## src/rtl/simon_seq_engine.sv

```systemverilog
// Simon game core: LFSR-driven key sequence, LED playback and player key checking.
// Optional per-key-press timeout is enabled by defining SIMON_TIMEOUT_EN.
module simon_seq_engine #(
    parameter int NUM_KEYS       = 4,
    parameter int MAX_LEN        = 32,
    parameter int SHOW_CYCLES    = 12_500_000,
    parameter int GAP_CYCLES     = 2_500_000,
    parameter int TIMEOUT_CYCLES = 125_000_000
) (
    input  logic                clk,
    input  logic                rst,
    input  logic                start,
    input  logic                key_valid,
    input  logic [NUM_KEYS-1:0] key_in,
    output logic [NUM_KEYS-1:0] led_out,
    output logic [7:0]          level,
    output logic                busy,
    output logic                win,
    output logic                lose
);
    localparam int K    = (NUM_KEYS <= 2) ? 1 : $clog2(NUM_KEYS);
    localparam int AW   = (MAX_LEN <= 2) ? 1 : $clog2(MAX_LEN);
    localparam int MAXC = (SHOW_CYCLES > GAP_CYCLES)
                        ? ((SHOW_CYCLES > TIMEOUT_CYCLES) ? SHOW_CYCLES : TIMEOUT_CYCLES)
                        : ((GAP_CYCLES > TIMEOUT_CYCLES) ? GAP_CYCLES : TIMEOUT_CYCLES);
    localparam int CW   = $clog2(MAXC + 1);
    localparam logic [NUM_KEYS-1:0] ONE = {{(NUM_KEYS-1){1'b0}}, 1'b1};

    typedef enum logic [2:0] {
        IDLE, EXTEND, SHOW_ON, SHOW_GAP, WAIT_IN, WIN, LOSE
    } state_t;

    state_t              state;
    logic [15:0]         lfsr;
    logic [7:0]          len;
    logic [7:0]          ptr;
    logic [CW-1:0]       cnt;
    logic [NUM_KEYS-1:0] led_r;
    logic                pregap;
    logic [K-1:0]        seq [MAX_LEN];

    logic [K:0]          raw_idx;
    logic [K-1:0]        new_idx;
    logic [7:0]          ptr_inc;
    logic [NUM_KEYS-1:0] exp_key;

    // Fold out-of-range LFSR values back into 0..NUM_KEYS-1.
    always_comb begin
        raw_idx = {1'b0, lfsr[K-1:0]};
        new_idx = raw_idx[K-1:0];
        if (raw_idx >= (K+1)'(NUM_KEYS))
            new_idx = K'(raw_idx - (K+1)'(NUM_KEYS));
    end

    assign ptr_inc = ptr + 8'd1;
    assign exp_key = ONE << seq[ptr[AW-1:0]];

    always_ff @(posedge clk) begin
        if (state == EXTEND)
            seq[len[AW-1:0]] <= new_idx;
    end

    always_ff @(posedge clk) begin
        if (rst) begin
            state  <= IDLE;
            lfsr   <= 16'hACE1;
            len    <= 8'd0;
            ptr    <= 8'd0;
            cnt    <= '0;
            led_r  <= '0;
            pregap <= 1'b0;
        end else begin
            lfsr <= {1'b0, lfsr[15:1]} ^ (lfsr[0] ? 16'hB400 : 16'h0000);
            cnt  <= '0;
            case (state)
                IDLE, WIN, LOSE: begin
                    if (start) begin
                        len    <= 8'd0;
                        pregap <= 1'b0;
                        state  <= EXTEND;
                    end
                end
                EXTEND: begin
                    len   <= len + 8'd1;
                    ptr   <= 8'd0;
                    // seq[0] is being written this cycle on the first round
                    led_r <= ONE << ((len == 8'd0) ? new_idx : seq[0]);
                    state <= SHOW_ON;
                end
                SHOW_ON: begin
                    if (cnt == CW'(SHOW_CYCLES - 1)) begin
                        led_r <= '0;
                        state <= SHOW_GAP;
                    end else begin
                        cnt <= cnt + 1'b1;
                    end
                end
                SHOW_GAP: begin
                    if (cnt != CW'(GAP_CYCLES - 1)) begin
                        cnt <= cnt + 1'b1;
                    end else if (pregap) begin
                        pregap <= 1'b0;
                        state  <= EXTEND;
                    end else if (ptr == len - 8'd1) begin
                        ptr   <= 8'd0;
                        state <= WAIT_IN;
                    end else begin
                        ptr   <= ptr_inc;
                        led_r <= ONE << seq[ptr_inc[AW-1:0]];
                        state <= SHOW_ON;
                    end
                end
                WAIT_IN: begin
                    if (key_valid) begin
                        if (key_in != exp_key) begin
                            state <= LOSE;
                        end else if (ptr != len - 8'd1) begin
                            ptr <= ptr_inc;
                        end else if (len == 8'(MAX_LEN)) begin
                            state <= WIN;
                        end else begin
                            ptr    <= 8'd0;
                            pregap <= 1'b1;
                            state  <= SHOW_GAP;
                        end
                    end
`ifdef SIMON_TIMEOUT_EN
                    else if (cnt == CW'(TIMEOUT_CYCLES - 1)) begin
                        state <= LOSE;
                    end else begin
                        cnt <= cnt + 1'b1;
                    end
`endif
                end
                default: state <= IDLE;
            endcase
        end
    end

    // Key presses are echoed on the LEDs in the cycle they arrive.
    assign led_out = (state == WAIT_IN && key_valid) ? key_in : led_r;
    assign level   = len;
    assign busy    = !(state == IDLE || state == WIN || state == LOSE);
    assign win     = (state == WIN);
    assign lose    = (state == LOSE);
endmodule

```

## config.mk

```make
export PLATFORM = ihp-sg13g2
export DESIGN_NAME = simon_seq_engine
export DESIGN_NICKNAME = d
export VERILOG_FILES = /design/src/rtl/simon_seq_engine.sv
export SDC_FILE = /design/constraint.sdc
export NUM_CORES = 1
export LEC_CHECK = 0
export BUFFER_PORTS_ARGS = -buffer_cell sg13g2_buf_2
export CORE_MARGIN = 35
export CORE_UTILIZATION = 35
export CTS_CLUSTER_SIZE = 5
export DETAILED_ROUTE_END_ITERATION = 8
export PLACE_DENSITY = 0.54
export SLEW_MARGIN = 5
export SYNTH_ARGS = -nofsm -noshare
export SYNTH_HDL_FRONTEND = slang
export SYNTH_SLANG_ARGS = --single-unit
export TNS_END_PERCENT = 100
```

## constraint.sdc

```tcl
create_clock -name clk -period 4.7 [get_ports clk]
set_input_delay 0.94 -clock clk [delete_from_list [all_inputs] [get_ports clk]]
set_output_delay 0.94 -clock clk [all_outputs]
set_load 0.02 [all_outputs]
```

==> reports/metrics.cfg <==
[setup_path]
path_cells = buf_1 -> buf_1 -> mux4_1 -> mux2_2 -> a22oi_1 -> nand3_1 -> mux2_1 -> a221oi_1 -> o21ai_1 -> buf_1 -> nand3b_1 -> o21ai_1
slowest_stage = mux4_1
crit_top_cell = buf_1
crit_buf_inv = 3
crit_family = compound AO/OA/AOI/OAI gates
r2r_setup_slack_ps = 1930
worstPathRequired_ps = 4930
crit_path_max_fanout = 8
critPathLaunchType = register
critPathMaxStageDelay_ps = 280
critPathCaptureType = register
crit_arrival_ps = 2990
crit_type = reg -> reg

[clock_tree]
clk_pin_slew_ps = 30
h-tree-depth = 5
clkLatencyLatePin_ps = 380
clock-sinks = 136
post-cts-setup-buffers = 0
cts_made_buffers = 49
cts_hold_buf = 0
cts_resized = 0
clockRootBuffer = buf_8
cts_tree = done
clockBufferDepth = 3

[layout]
fillers = 2342
nNetsFinal = 935
post-route-util_pct = 41.8
multiInputGateArea_um2 = 6720
register_area_um2 = 6660
diodes = 0
drive_gt1_share_pct = 9.43
area_delta_synth_final_pct = 16.5

[route]
finalWirelength_um = 25800
vias = 5572
ant_nets = 0
routedWlPerCell_um = 27.6
firstDrtPassIters = 5
avgViaCountPerCell = 5.97
first_iter_violations = 259
route.detailed.drc = 0

[timing]
timing.hold.ws_ps = 257
hold_violations = 0
relSlewSlack_pct = 80.3
tightest_slew_ps = 494
setup_slack_ps = 1930
setup-tns-final_ps = 0
drv_fanout = 1
setup_viol = 0
grt_setup_unrepaired = no
fmax_mhz = 361
period_share_pct = 58.9
finalCriticalPeriod_ps = 2770
drv_slew = 0
finClkSkew_ps = 15.9

[synth]
avgSynthCellArea_um2 = 19.2
synth-simple-area-share_pct = 18.9
ys_types = 39
synth_xor_area_share_pct = 3.90
syn-cell-area_um2 = 14200
synth_comb_area_leader = multiplexers
synth-compound-area-share_pct = 4.13
syn_inst = 737
synth_top_area_share_pct = 47.1
synthTopCellsByArea = dfrbpq_1 (47%), mux2_1 (12%), mux4_1 (7.8%)
yosys_most_used_dff = dfrbpq_1
synth-seq-area-share_pct = 47.1
yosysTopAreaCell = dfrbpq_1
yosys_warnings = 1
synth-seq-cells = 136
synthMuxAreaShare_pct = 20.6

[pwr]
seqPwrFrac_pct = 46.5
p_clk_share_pct = 40.3
peakVddDrop_mv = 2.92
p_int_w = 0.00286
p_leak_nw = 1520
p_sw_share_pct = 20.1
pwr-share-comb_pct = 13.2
powerDensity_nw_per_um2 = 217
p_switching_w = 0.000717

[die]
die_y_um = 271
pin_count = 23
die_x_um = 271
coreArea_um2 = 39400
core.rowCount = 52
start_util_pct = 35.9
tap_cells = 0
die-area_um2 = 73500

[placed_design]
gp_congestion = 0.488
port_buffers = 22
preCtsSetupSlack_ps = 1930
dpl.hpwl_um = 19500

[grt]
grt-ovfl-total = 0
grtUsageTotal_pct = 4.69
grt_antenna_before_repair = 0
grt_pass1_wl_um = 39500
grt_pass1_vias = 5834
grt_max_degree = 17

[status]
violations = fanout limit
status = finished, violations left

[worst_hold_path]
hold_path_class = reg -> reg

[flow_run]
drv_cap = 0

## layout by cell type (no fill, tap or decap), types with 2 or more instances in the layout
| cell | count |
|---|---|
| nor2_2 | 4 |
| nand4_1 | 8 |
| nand2b_2 | 2 |
| tiehi | 136 |
| and4_1 | 4 |
| a22oi_1 | 2 |
| mux2_2 | 5 |
| a21oi_1 | 18 |
| nor3_1 | 27 |
| nand2b_1 | 33 |
| buf_16 | 16 |
| dfrbpq_1 | 136 |
| a221oi_1 | 7 |
| and2_1 | 15 |
| nand3_1 | 19 |
| nor2b_1 | 26 |
| nor2_1 | 78 |
| nor4_1 | 12 |
| and2_2 | 2 |
| xnor2_1 | 21 |
| or2_1 | 14 |
| or4_1 | 3 |
| mux4_1 | 29 |
| buf_8 | 33 |
| and3_1 | 3 |
| mux2_1 | 94 |
| nand2_1 | 45 |
| buf_2 | 22 |
| xor2_1 | 17 |
| nand3b_1 | 5 |
| inv_1 | 23 |
| o21ai_1 | 20 |
| buf_1 | 42 |
| a21o_1 | 8 |
## logic make-up after synthesis
| kind of cell | Yosys count |
|---|---|
| mux | 128 |
| other cells | 1 |
| flops | 136 |
| xor+xnor | 38 |
| simple gates | 303 |
| compound gates | 56 |
| buf+inv | 75 |
## metrics by stage
step | total power, W | std cells | area (um2)
after global routing | 0.00371 | 933 | 16500
final | 0.00358 | 933 | 16500
after detailed placement | 0.00215 | 876 | 15000
after CTS | 0.00360 | 933 | 16500
after floorplan | 0.00205 | 872 | 15100
after global placement | 0.00215 | 876 | 15000
## worst reg2reg max path: stages (launching register included)
cell,delay (ps)
dfrbpq_1,260
buf_1,200
buf_1,230
mux4_1,290
mux2_2,140
a22oi_1,110
nand3_1,200
mux2_1,180
a221oi_1,160
o21ai_1,230
buf_1,210
nand3b_1,260
o21ai_1,160
## per-layer routing
| layer | track usage, % | vias up | routed length, um |
|---|---|---|---|
| Metal3 | 7.56 | 92 | 11300 |
| Metal5 | 0 | - | 0 |
| Metal2 | 11.6 | 2535 | 13800 |
| Metal4 | 0 | 0 | 642 |
| Metal1 | - | 2945 | - |
## final cells by class
class	count	share of cell area, %
Clock buffer	49	9.11
Clock inverter	8	0.264
Tie cell	136	5.98
Sequential cell	136	40.4
Inverter	15	0.495
Multi-Input combinational cell	525	40.7
Timing Repair Buffer	64	3.06
## state kept, by name, summed over array words and instances (netlist names), named ones only
register and cells:
lfsr 16, state 3, cnt 27, ptr 8
led_r 4, seq 64, level 8, pregap 1
## path summary, 6_finish.rpt
check,endpoint,from,depth (start not counted)
setup / recovery,register,register,12
hold reg to reg,lfsr[8]$_SDFF_PP0_,lfsr[9]$_SDFF_PP0_,1
setup reg to reg,register,register,12
hold / removal,lfsr[8]$_SDFF_PP0_,lfsr[9]$_SDFF_PP0_,1
## Yosys cell counts, drive strengths merged, types with 8 or more instances
cell type  number
dfrbpq        136
mux2           99
nor2           82
buf            60
nand2          45
nand2b         35
mux4           29
nor3           28
nor2b          26
xnor2          21
o21ai          20
a21oi          19
nand3          19
and2           17
xor2           17
inv            15
or2            15
nor4           13
a21o            8
nand4           8
## power by group through the flow
| stage | clock [W] | sequential, W | combinational, W |
|---|---|---|---|
| floorplan | 0 | 0.00166 | 0.000389 |
| global placement | 0 | 0.00168 | 0.000476 |
| detailed placement | 0 | 0.00168 | 0.000472 |
| CTS | 0.00146 | 0.00166 | 0.000476 |
| global route | 0.00152 | 0.00167 | 0.000523 |
| finish | 0.00144 | 0.00166 | 0.000471 |
Power figures use the tool's default switching activity.
